<file path="src/rtl/top_pkg.sv">
// TL-UL bus geometry shared across the host-side blocks.
package top_pkg;
  localparam int TL_AW  = 32;
  localparam int TL_DW  = 32;
  localparam int TL_DBW = TL_DW / 8;
endpackage

</file>
<file path="src/rtl/tlul_host_q_pkg.sv">
// Entry formats carried by the host request/response queues.
package tlul_host_q_pkg;
  typedef struct packed {
    logic [top_pkg::TL_AW-1:0]  addr;
    logic                       we;
    logic [top_pkg::TL_DW-1:0]  wdata;
    logic [top_pkg::TL_DBW-1:0] be;
  } req_entry_t;

  typedef struct packed {
    logic [top_pkg::TL_DW-1:0] rdata;
    logic                      err;
  } rsp_entry_t;

  localparam int ReqEntryW = $bits(req_entry_t);
  localparam int RspEntryW = $bits(rsp_entry_t);
endpackage

</file>
<file path="src/rtl/tlul_host_q_fifo.sv">
// Synchronous FIFO with count-based full/empty; the head reads as zero while empty.
module tlul_host_q_fifo #(
  parameter int Width = 8,
  parameter int Depth = 2
) (
  input  logic                       clk_i,
  input  logic                       rst_ni,
  input  logic                       push_i,
  input  logic [Width-1:0]           wdata_i,
  input  logic                       pop_i,
  output logic [Width-1:0]           rdata_o,
  output logic                       full_o,
  output logic                       empty_o,
  output logic [$clog2(Depth+1)-1:0] cnt_o
);
  localparam int PtrW = (Depth > 1) ? $clog2(Depth) : 1;
  localparam int CntW = $clog2(Depth + 1);

  logic [Width-1:0] mem_q [Depth];
  logic [Width-1:0] mem_d [Depth];
  logic [PtrW-1:0]  wptr_q, wptr_d, rptr_q, rptr_d;
  logic [CntW-1:0]  cnt_q, cnt_d;
  logic             push_ok, pop_ok;

  function automatic logic [PtrW-1:0] ptr_inc(input logic [PtrW-1:0] p);
    return (p == PtrW'(Depth - 1)) ? '0 : p + PtrW'(1);
  endfunction

  assign full_o  = (cnt_q == CntW'(Depth));
  assign empty_o = (cnt_q == '0);
  assign cnt_o   = cnt_q;
  // No pass-through: a push into a full FIFO is refused even if it pops this cycle.
  assign push_ok = push_i && !full_o;
  assign pop_ok  = pop_i && !empty_o;
  assign rdata_o = empty_o ? '0 : mem_q[rptr_q];

  always_comb begin
    mem_d  = mem_q;
    wptr_d = wptr_q;
    rptr_d = rptr_q;
    cnt_d  = cnt_q;
    if (push_ok) begin
      mem_d[wptr_q] = wdata_i;
      wptr_d        = ptr_inc(wptr_q);
    end
    if (pop_ok) begin
      rptr_d = ptr_inc(rptr_q);
    end
    if (push_ok && !pop_ok) begin
      cnt_d = cnt_q + CntW'(1);
    end else if (pop_ok && !push_ok) begin
      cnt_d = cnt_q - CntW'(1);
    end
  end

  always_ff @(posedge clk_i or negedge rst_ni) begin
    if (!rst_ni) begin
      wptr_q <= '0;
      rptr_q <= '0;
      cnt_q  <= '0;
    end else begin
      wptr_q <= wptr_d;
      rptr_q <= rptr_d;
      cnt_q  <= cnt_d;
    end
  end

  always_ff @(posedge clk_i) begin
    mem_q <= mem_d;
  end
endmodule

</file>
<file path="src/rtl/tlul_host_req_queue.sv">
// Core-side request/response buffer ahead of the TL-UL host adapter, with
// credit-based issue so every granted request owns a response slot.
module tlul_host_req_queue
  import tlul_host_q_pkg::*;
#(
  parameter int ReqDepth = 2,
  parameter int MaxReqs  = 2,
  parameter int CntW     = $clog2(MaxReqs + 1)
) (
  input  logic                        clk_i,
  input  logic                        rst_ni,
  input  logic                        core_req_valid_i,
  output logic                        core_req_ready_o,
  input  logic [top_pkg::TL_AW-1:0]   core_addr_i,
  input  logic                        core_we_i,
  input  logic [top_pkg::TL_DW-1:0]   core_wdata_i,
  input  logic [top_pkg::TL_DBW-1:0]  core_be_i,
  output logic                        core_rsp_valid_o,
  input  logic                        core_rsp_ready_i,
  output logic [top_pkg::TL_DW-1:0]   core_rsp_rdata_o,
  output logic                        core_rsp_err_o,
  output logic                        req_o,
  input  logic                        gnt_i,
  output logic [top_pkg::TL_AW-1:0]   addr_o,
  output logic                        we_o,
  output logic [top_pkg::TL_DW-1:0]   wdata_o,
  output logic [top_pkg::TL_DBW-1:0]  be_o,
  input  logic                        valid_i,
  input  logic [top_pkg::TL_DW-1:0]   rdata_i,
  input  logic                        err_i,
  output logic [CntW-1:0]             inflight_o,
  output logic                        idle_o,
  output logic                        unexp_rsp_o
);
  req_entry_t req_wentry, req_head;
  rsp_entry_t rsp_wentry, rsp_head;
  logic       req_full, req_empty, rsp_full, rsp_empty;
  logic [$clog2(ReqDepth+1)-1:0] req_cnt;
  logic [CntW-1:0] rsp_cnt, outstanding;
  logic [CntW-1:0] inflight_q, inflight_d;
  logic            unexp_q, unexp_d;
  logic            req_push, grant, rsp_push, rsp_pop;

  assign req_wentry = '{addr: core_addr_i, we: core_we_i, wdata: core_wdata_i, be: core_be_i};
  assign req_push   = core_req_valid_i && !req_full;

  tlul_host_q_fifo #(.Width(ReqEntryW), .Depth(ReqDepth)) u_req_fifo (
    .clk_i   (clk_i),
    .rst_ni  (rst_ni),
    .push_i  (req_push),
    .wdata_i (req_wentry),
    .pop_i   (grant),
    .rdata_o (req_head),
    .full_o  (req_full),
    .empty_o (req_empty),
    .cnt_o   (req_cnt)
  );

  // Issue only while a credit is free; inflight_q cannot rise without a grant,
  // so a raised req_o holds with stable fields until granted.
  assign req_o   = !req_empty && (inflight_q < CntW'(MaxReqs));
  assign grant   = req_o && gnt_i;
  assign addr_o  = req_head.addr;
  assign we_o    = req_head.we;
  assign wdata_o = req_head.wdata;
  assign be_o    = req_head.be;

  // Responses are only accepted for granted requests not already buffered.
  assign outstanding = inflight_q - rsp_cnt;
  assign rsp_push    = valid_i && (outstanding != '0);
  assign rsp_wentry  = '{rdata: rdata_i, err: err_i};
  assign rsp_pop     = core_rsp_valid_o && core_rsp_ready_i;

  tlul_host_q_fifo #(.Width(RspEntryW), .Depth(MaxReqs)) u_rsp_fifo (
    .clk_i   (clk_i),
    .rst_ni  (rst_ni),
    .push_i  (rsp_push),
    .wdata_i (rsp_wentry),
    .pop_i   (rsp_pop),
    .rdata_o (rsp_head),
    .full_o  (rsp_full),
    .empty_o (rsp_empty),
    .cnt_o   (rsp_cnt)
  );

  assign core_req_ready_o = !req_full;
  assign core_rsp_valid_o = !rsp_empty;
  assign core_rsp_rdata_o = rsp_head.rdata;
  assign core_rsp_err_o   = rsp_head.err;
  assign inflight_o       = inflight_q;
  assign idle_o           = req_empty && rsp_empty && (inflight_q == '0);
  assign unexp_rsp_o      = unexp_q;

  always_comb begin
    inflight_d = inflight_q;
    unexp_d    = unexp_q;
    case ({grant, rsp_pop})
      2'b10:   inflight_d = inflight_q + CntW'(1);
      2'b01:   inflight_d = inflight_q - CntW'(1);
      default: inflight_d = inflight_q;
    endcase
    if (valid_i && (outstanding == '0)) begin
      unexp_d = 1'b1;
    end
  end

  always_ff @(posedge clk_i or negedge rst_ni) begin
    if (!rst_ni) begin
      inflight_q <= '0;
      unexp_q    <= 1'b0;
    end else begin
      inflight_q <= inflight_d;
      unexp_q    <= unexp_d;
    end
  end

  a_inflight_max: assert property (@(posedge clk_i) disable iff (!rst_ni)
    inflight_q <= CntW'(MaxReqs));
  a_req_cnt_max: assert property (@(posedge clk_i) disable iff (!rst_ni)
    req_cnt <= ($clog2(ReqDepth+1))'(ReqDepth));
  a_rsp_no_overflow: assert property (@(posedge clk_i) disable iff (!rst_ni)
    rsp_push |-> !rsp_full);
  a_req_held: assert property (@(posedge clk_i) disable iff (!rst_ni)
    req_o && !gnt_i |=> req_o && $stable(req_head));
endmodule
</file>
<file path="config.mk">
export PLATFORM = asap7
export DESIGN_NAME = tlul_host_req_queue
export DESIGN_NICKNAME = d
export VERILOG_FILES = /design/src/rtl/top_pkg.sv /design/src/rtl/tlul_host_q_pkg.sv /design/src/rtl/tlul_host_q_fifo.sv /design/src/rtl/tlul_host_req_queue.sv
export SDC_FILE = /design/constraint.sdc
export NUM_CORES = 1
export LEC_CHECK = 0
export ABC_AREA = 0
export BUFFER_PORTS_ARGS = -buffer_cell BUFx2_ASAP7_75t_R
export CELL_PAD_IN_SITES_DETAIL_PLACEMENT = 1
export CELL_PAD_IN_SITES_GLOBAL_PLACEMENT = 2
export CORE_MARGIN = 1.2
export CORE_UTILIZATION = 39
export CORNER = TC
export CTS_CLUSTER_SIZE = 8
export DETAILED_ROUTE_END_ITERATION = 8
export PLACE_DENSITY = 0.83
export SLEW_MARGIN = 10
export SYNTH_ARGS = -nofsm -noshare
export SYNTH_HDL_FRONTEND = slang
export SYNTH_SLANG_ARGS = --single-unit
</file>
<file path="constraint.sdc">
# times in ps, capacitances in fF
create_clock -name clk_i -period 650 [get_ports clk_i]
set_input_delay 97.5 -clock clk_i [delete_from_list [all_inputs] [get_ports clk_i]]
set_output_delay 97.5 -clock clk_i [all_outputs]
set_load 1 [all_outputs]
</file>
==> metrics.cfg, run 1 <==
[run_status]
outcome=completed

[synthesis]
syn_area_per_cell_um2=0.129
synth_warnings=1
synth.top_cells.by_area=DFFHQNx1 (41%), AO21x1 (8.6%), OA211x2 (8.4%)
synth_top_area_frac=0.406
syn_area_um2=146
ys_seq_area_frac=0.435
syn_inst=1137
yosysTopAreaCell=DFFHQNx1
yosysUniqueCellTypes=31
synth_seq_cells=215

[power_and_ir_drop]
power.leakage_nw=127
power_per_cell_area_mw_per_mm2=14900
irDropWorstVdd_mv=3.75

[worst_setup_path]
end_kind=primary output
rr_worst_depth=6
crit_type=flip-flop to primary output
cp_max_fo=68
critPathLaunch=u_req_fifo.rptr_q$_DFFE_PN0P_
worstPathRequired_ps=553
r2r-start=u_rsp_fifo.cnt_o[1]$_DFFE_PN0P_
crit_path_top_delay_cell=DFFASRHQNx1
critPathMaxStageDelay_ps=95
crit_path_cell_trace=BUFx6f -> BUFx24 -> NAND2x1 -> OA211x2 -> BUFx2
worst_ep_arrival_time_ps=426
startpoint_type=flip-flop

[timing]
setup_violations=0
finClkSkew_ps=7.78
fin_tns_setup_ps=0
rsz0062_at_grt=no
worstMarginPinSlew_ps=309
period_share=0.806
timing.fmax_ghz=1.91
fin_crit_ps=524
hold_viol_final=0
slew_violations=0
worst_hold_slack_ps=13.5
max_slew_margin=0.0350

[clocking]
clk_pin_slew_worst_paths_ps=15
htreeDepth=1
clk_latency_ps=101
cts_resized=0
cts_tree=done
ctsLongestPathBuffers=3
root_buffer=BUFx4
cts_setup_buffers=0
clock_sinks=215
numCtsBuffers=30

[layout]
final_nets=1420
mostFrequentLayoutCells=BUFx2 (221), DFFHQNx1 (204), INVx1 (146), AO21x1 (144), NOR2x1 (139)
synthToLayoutAreaGrowth_pct=13.4
diodes=0
drive_gt1_frac=0.350
ff_latch_area_um2=63.7
postLayoutCoreUtil=0.448
multi_input_area_um2=67.7
final_cells=1457
fillers=2373
final_common_cell=BUFx2

[place]
gp_congestion=0.561
io_buffers=216
dp_hpwl_um=2270
dp_cells=1420

[global_route]
grtUsageTotal=0.0838
grt_overflow_total=0
grt_start_max_net_pins=139
grt_pass1_wl_um=5300
grt_pass1_vias=9911

[detailed_routing]
drt_iter0_markers=392
route.layer.m2.wl_um=1360
wl_per_cell_um=2.34
drc=0
num_vias=10500
dr.pass1.iters=5
dr_wl_m4_um=406
postRouteAntennaNets=0
drt_wl_total_um=3410
via_per_inst=7.23
m3_length_um=1480

[die]
start_util=0.395
core_area_um2=371
num_rows=71
io_pins=217
fp.dieArea_um2=474
die_y_um=21.8
fp.dieW_um=21.8

[job]
cap_violations=0

[hold_path]
min_path_type=input pin to async pin

-- state kept, by name, indices dropped and copies added, names as in the netlist --
name	cells
u_rsp_fifo.mem_q	66
u_req_fifo.cnt_o	2
inflight_o	2
u_req_fifo.mem_q	138
u_rsp_fifo.cnt_o	2
u_rsp_fifo.rptr_q	1
unexp_rsp_o	1
u_rsp_fifo.wptr_q	1
u_req_fifo.rptr_q	1
u_req_fifo.wptr_q	1
-- per-stage QoR --
| stage | setup WS, ps | power (mW) | area, um2 |
|---|---|---|---|
| floorplan | 359 | 1.94 | 147 |
| global placement | 250 | 2.19 | 160 |
| detailed placement | 245 | 2.20 | 160 |
| CTS | 135 | 2.49 | 166 |
| global route | 112 | 2.58 | 166 |
| finish | 126 | 2.47 | 166 |
-- worst max-delay path: cells and delay by family, from the launching register on --
family / cells / cell delay (ps)
simple gates: 1 / 21
buf+inv: 3 / 121
flops: 1 / 95
compound gates: 1 / 42
-- metal layers --
layer	vias to the layer above	GRT usage
M1	4168	-
M2	5498	0.205
M3	691	0.152
M4	173	0.0291
M5	2	0.0262
M6	0	0
M7	-	0
-- cell type report --
type                            count  share of cell area
Tap cell                          142              0.0249
Clock buffer                       35              0.0331
Inverter                          149              0.0400
Timing Repair Buffer              234               0.108
Tie cell                           11             0.00290
Multi-Input combinational cell    671               0.408
Sequential cell                   215               0.383
-- cell families after synthesis --
| group | count (synthesis) | share of synthesized area |
|---|---|---|
| buffers and inverters | 250 | 0.102 |
| AOI/OAI and AO/OA | 394 | 0.293 |
| xor gates and xnor gates | 7 | 0.00767 |
| and+or+nand+nor | 270 | 0.162 |
| other | 1 | 0.000299 |
| DFF | 215 | 0.435 |
-- where the power goes --
part / switching [mW] / internal [mW] / total (mW)
Sequential: 0.146 / 0.766 / 0.913
Clock: 0.132 / 0.159 / 0.291
Combinational: 0.589 / 0.681 / 1.27
Total: 0.868 / 1.61 / 2.47
-- final timing paths --
path | to | slack (ps)
worst min register to register | unexp_rsp_o$_DFFE_PN0P_ | 58
worst max register to register | u_rsp_fifo.mem_q[13]$_DFFE_PP_ | 256
worst min-delay path | u_rsp_fifo.wptr_q$_DFFE_PN0P_ | 14
min in group clk_i | u_req_fifo.mem_q[135]$_DFFE_PP_ | 18
max in group asynchronous | u_req_fifo.wptr_q$_DFFE_PN0P_ | 613
worst max-delay path | addr_o[27] | 126
-- what timing repair did --
item	CTS	global route
endpoints found under the hold margin	11	0
hold buffers	1	0
setup endpoints to repair	0	0
-- Yosys cell counts --
| master | number |
|---|---|
| DFFHQNx1 | 204 |
| OA21x2 | 67 |
| NOR2x1 | 139 |
| AO21x2 | 2 |
| TIEHIx1 | 1 |
| OA211x2 | 105 |
| AO32x1 | 3 |
| OR3x1 | 3 |
| AO22x1 | 2 |
| AND5x1 | 1 |
| OR4x1 | 3 |
| OAI22x1 | 1 |
| DFFASRHQNx1 | 11 |
| AOI211x1 | 1 |
| AND3x2 | 2 |
| AOI22x1 | 2 |
| INVx2 | 2 |
| INVx8 | 1 |
| XNOR2x2 | 7 |
| AND4x1 | 3 |
| AND2x2 | 5 |
| AND3x1 | 5 |
| AO21x1 | 144 |
| BUFx2 | 78 |
| BUFx6f | 8 |
| BUFx12f | 1 |
| NAND2x1 | 109 |
| AO221x1 | 66 |
| BUFx3 | 14 |
| INVx1 | 146 |
| AOI21x1 | 1 |
No activity file was read; power rests on OpenSTA's default activity.
==> inputs of run 2 (changes only) <==
- ABC_AREA: 0 -> 1
- CORE_UTILIZATION: 39 -> 36
- PLACE_DENSITY: 0.83 -> 0.77
- clock period: 650 -> 489 ps (I/O delays scaled with it)
==> metrics.cfg, run 2 <==
[detailed_routing]
drt_iter0_markers=103
num_vias=9550
drc=0
dr.pass1.iters=2
via_per_inst=6.42
drt_wl_total_um=3090
postRouteAntennaNets=0
wl_per_cell_um=2.08

[hold_path]
min_path_type=input pin to flip-flop

[clocking]
root_buffer=BUFx4
htreeDepth=1
clk_pin_slew_worst_paths_ps=15
clock_sinks=215
ctsLongestPathBuffers=3
clk_latency_ps=101
cts_tree=done
numCtsBuffers=30

[layout]
synthToLayoutAreaGrowth_pct=20.6
top_register=u_req_fifo.mem_q
final_nets=1448
postLayoutCoreUtil=0.440
largest_register_ffs=138
mostFrequentLayoutCells=BUFx2 (327), AO21x1 (209), DFFHQNx1 (204), NOR2x1 (141), NAND2x1 (101)
drive_gt1_frac=0.349
final_cells=1487
final_common_cell=BUFx2
reg_top3=u_req_fifo.mem_q x138, u_rsp_fifo.mem_q x66
stdcell_area_um2=168
diodes=0

[die]
fp.dieArea_um2=486
io_pins=217
die_y_um=22.1
fp.dieW_um=22.1
num_rows=72
core_area_um2=381
start_util=0.365

[worst_setup_path]
crit_path_cell_trace=NAND2x1 -> INVx3 -> BUFx6f -> AO21x1 -> AOI21x1 -> BUFx2
end_kind=primary output
worstPathRequired_ps=416
rrSetupSlack_ps=126
worst_ep_arrival_time_ps=390
startpoint_type=flip-flop
path_buf_inv=3
cp_max_fo=53
crit_type=flip-flop to primary output
critPathMaxStageDelay_ps=72
critical_path.top_delay_family=buffers and inverters
crit_path_top_delay_cell=DFFASRHQNx1

[place]
dp_slack_ps=126
place_area_um2=154
gp_congestion=0.532
dp_hpwl_um=2180
io_buffers=216
dp_cells=1344

[global_route]
grt_pass1_vias=9553
grt_pass1_wl_um=4850
grt_overflow_total=0
grt_start_max_net_pins=101
grtUsageTotal=0.0761

[timing]
timing.fmax_ghz=2.16
setup_violations=0
period_share=0.948
max_slew_margin=0.168
fin_ws_ps=25.3
slew_violations=0
worstMarginPinSlew_ps=266
fin_crit_ps=464
rsz0062_at_grt=no
hold_viol_final=0
worst_hold_slack_ps=9.71
fin_tns_setup_ps=0
finClkSkew_ps=7.23

[synthesis]
synth_seq_cells=215
synth_ff_type=DFFHQNx1
yosysTopAreaCell=DFFHQNx1
yosysUniqueCellTypes=29
synth.top_cells.by_area=DFFHQNx1 (43%), AO21x1 (13%), NOR2x1 (8.9%)
ys_seq_area_frac=0.458
synthTopCellsByCount=AO21x1 (209), DFFHQNx1 (204), NOR2x1 (141)
synthArstFlopShare=0.0512
syn_inst=1037
syn_area_um2=139
synth.most_common_cell=AO21x1
synth_warnings=1
synth_top_area_frac=0.428
syn_area_per_cell_um2=0.134

[power_and_ir_drop]
power.total_mw=3.19
power_per_cell_area_mw_per_mm2=19000
irDropWorstVdd_mv=4.61
power.leakage_nw=130

[job]
cap_violations=0

[run_status]
outcome=completed

## run 2: cell families after synthesis
logic type	share of synthesized area
AO/OA/AOI/OAI	0.275
AND/OR/NAND/NOR	0.170
flip-flops	0.458
buffers and inverters	0.0781
XOR/XNOR	0.0187
other	0.000315
## run 2: worst paths after layout
path	start	end	cells past startpoint
setup reg to reg	u_req_fifo.cnt_o[0]$_DFFE_PN0P_	u_req_fifo.mem_q[104]$_DFFE_PP_	6
setup / recovery	u_req_fifo.cnt_o[1]$_DFFE_PN0P_	addr_o[5]	6
hold reg to reg	u_rsp_fifo.mem_q[57]$_DFFE_PP_	u_rsp_fifo.mem_q[57]$_DFFE_PP_	2
min in group asynchronous	rst_ni	u_rsp_fifo.wptr_q$_DFFE_PN0P_	4
hold / removal	rdata_i[21]	u_rsp_fifo.mem_q[22]$_DFFE_PP_	4
max in group asynchronous	rst_ni	u_req_fifo.cnt_o[1]$_DFFE_PN0P_	4
## run 2: tightest hold or removal path, cell delays in order
cell and delay (ps):
BUFx2 15, BUFx2 18, INVx1 9, OAI21x1 8
## run 2: per-layer routing
metal,vias to the layer above,part of all wire,routed length [um],GRT usage
M5,0,0.058,180,0.0251
M4,168,0.078,241,0.0287
M7,-,0,0,0
M1,3972,-,-,-
M6,0,0,0,0
M2,5031,0.41,1260,0.171
M3,379,0.45,1400,0.148
## run 2: area by class of cell
class	count	area, um2
repair buffers	340	25.7
multi-input cells	661	64.4
clock buffers	35	5.50
well taps	144	4.20
flip-flops and latches	215	63.7
inverters	81	3.60
fillers	2483	213
tie cells	11	0.481
## run 2: repair_timing
action | 4_1_cts | 5_1_grt
setup buffers | 0 | 1
hold buffers | 106 | 1
setup endpoints to repair | 0 | 33
gates resized for setup | 0 | 1
hold endpoints to repair | 216 | 1
## run 2: power by group
part	leakage [nW]	internal (mW)	total, mW	switching, mW
registers	48.7	1.01	1.21	0.198
logic	74.4	0.799	1.59	0.792
clock network	7.32	0.211	0.385	0.174
==> inputs of run 3 (changes only) <==
- CORE_ASPECT_RATIO: default -> 0.8
- CORE_UTILIZATION: 36 -> 37
- CTS_BUF_LIST: default -> BUFx2_ASAP7_75t_R
- PLACE_DENSITY: 0.77 -> 0.79
==> metrics.cfg, run 3 (same netlist as run 2, synthesis figures left out) <==
[global_route]
grtUsageTotal=0.0788
grt_start_max_net_pins=71
grt_pass1_wl_um=4960
grt_pass1_vias=9661
grt_overflow_total=0

[place]
gp_congestion=0.523
dp_hpwl_um=2190
io_buffers=216
place_area_um2=154
dp_slack_ps=110

[detailed_routing]
num_vias=9954
dr.pass1.iters=4
via_per_inst=6.49
drt_iter0_markers=195
postRouteAntennaNets=0
drc=0
wl_per_cell_um=2.06
drt_wl_total_um=3160

[power_and_ir_drop]
irDropWorstVdd_mv=8.21
power_per_cell_area_mw_per_mm2=18500
power.leakage_nw=129

[timing]
rsz0062_at_grt=no
finClkSkew_ps=9.47
fin_tns_setup_ps=0
max_slew_margin=0.330
period_share=0.921
fin_ws_ps=38.8
slew_violations=0
hold_viol_final=0
setup_violations=0
timing.fmax_ghz=2.22
fin_crit_ps=450
worstMarginPinSlew_ps=214

[layout]
final_common_cell=BUFx2
diodes=0
top_register=u_req_fifo.mem_q
largest_register_ffs=138
drive_gt1_frac=0.380
postLayoutCoreUtil=0.459
reg_top3=u_req_fifo.mem_q x138, u_rsp_fifo.mem_q x66
final_nets=1487
mostFrequentLayoutCells=BUFx2 (410), AO21x1 (209), DFFHQNx1 (204), NOR2x1 (141), NAND2x1 (101)
synthToLayoutAreaGrowth_pct=21.3
stdcell_area_um2=169

[worst_setup_path]
cp_max_fo=26
startpoint_type=flip-flop
end_kind=primary output
crit_path_top_delay_cell=DFFASRHQNx1
crit_path_cell_trace=NAND2x1 -> INVx3 -> BUFx3 -> AO21x1 -> AOI21x1 -> BUFx2
crit_type=flip-flop to primary output
critPathLaunch=u_req_fifo.cnt_o[0]$_DFFE_PN0P_
r2r-start=inflight_o[1]$_DFFE_PN0P_
path_buf_inv=3
worst_ep_arrival_time_ps=377
worstPathRequired_ps=416
critical_path.top_delay_family=buffers and inverters
critPathMaxStageDelay_ps=82

[clocking]
clk_pin_slew_worst_paths_ps=27
htreeDepth=2
root_buffer=BUFx2
cts_tree=done
clock_sinks=215
clk_latency_ps=94
cts_setup_buffers=0
ctsLongestPathBuffers=3
numCtsBuffers=39

[die]
fp.dieW_um=24.1
fp.dieArea_um2=475
die_y_um=19.7
core_area_um2=367
io_pins=217
num_rows=63
start_util=0.378

[hold_path]
hold_start=rdata_i[21]
min_path_type=input pin to flip-flop

[run_status]
outcome=completed

[job]
cap_violations=0

[run 3: changes by cell type in the layout (fill, tap and decap cells not counted), sizes merged]
cell,delta
INV,+8
BUF,+56
[run 3: repair_timing]
action                                 in CTS  in global routing
hold buffers                              106                 27
gates resized for setup                     1                  1
setup endpoints to repair                   4                 14
endpoints found under the hold margin     216                 46
[run 3: final cells by class]
cell class	count	area, um2
timing repair buffer	370	27.7
inverter	81	3.62
tie	11	0.481
sequential	215	63.7
clock buffer	61	4.45
multi-input combinational	661	64.4
fill	2447	199
tap	126	3.67
clock inverter	8	0.481
[run 3: power breakdown]
part | internal [mW] | leakage [nW] | total [mW] | switching (mW)
clock | 0.126 | 4.60 | 0.320 | 0.194
sequential | 1.00 | 48.7 | 1.21 | 0.207
combinational | 0.799 | 76.1 | 1.59 | 0.790
[run 3: tightest hold or removal path: stages]
cell,delay [ps]
BUFx2,15
BUFx2,19
INVx1,10
OAI21x1,9
[run 3: metrics by stage]
step	cells	power, mW	hold WS, ps
after global routing	1533	3.27	0.123
final	1533	3.12	12.5
after detailed placement	1331	2.82	66.3
after floorplan	1047	2.49	52.2
after CTS	1506	3.14	4.30
after global placement	1331	2.81	66.4
[run 3: path summary, 6_finish.rpt]
path	endpoint	slack, ps	cells after the start
max	wdata_o[0]	39	6
min	u_rsp_fifo.mem_q[22]$_DFFE_PP_	13	4
max reg2reg	u_rsp_fifo.mem_q[9]$_DFFE_PP_	122	6
min reg2reg	u_rsp_fifo.mem_q[52]$_DFFE_PP_	66	2
max in group asynchronous	inflight_o[0]$_DFFE_PN0P_	440	4
min in group asynchronous	unexp_rsp_o$_DFFE_PN0P_	20	4
[run 3: metal layers]
metal | track usage | routed length [um] | up-vias
M1 | - | - | 4076
M2 | 0.189 | 1360 | 5248
M3 | 0.143 | 1360 | 442
M4 | 0.0295 | 259 | 188
M5 | 0.0261 | 179 | 0
M6 | 0 | 0 | 0
M7 | 0 | 0 | -
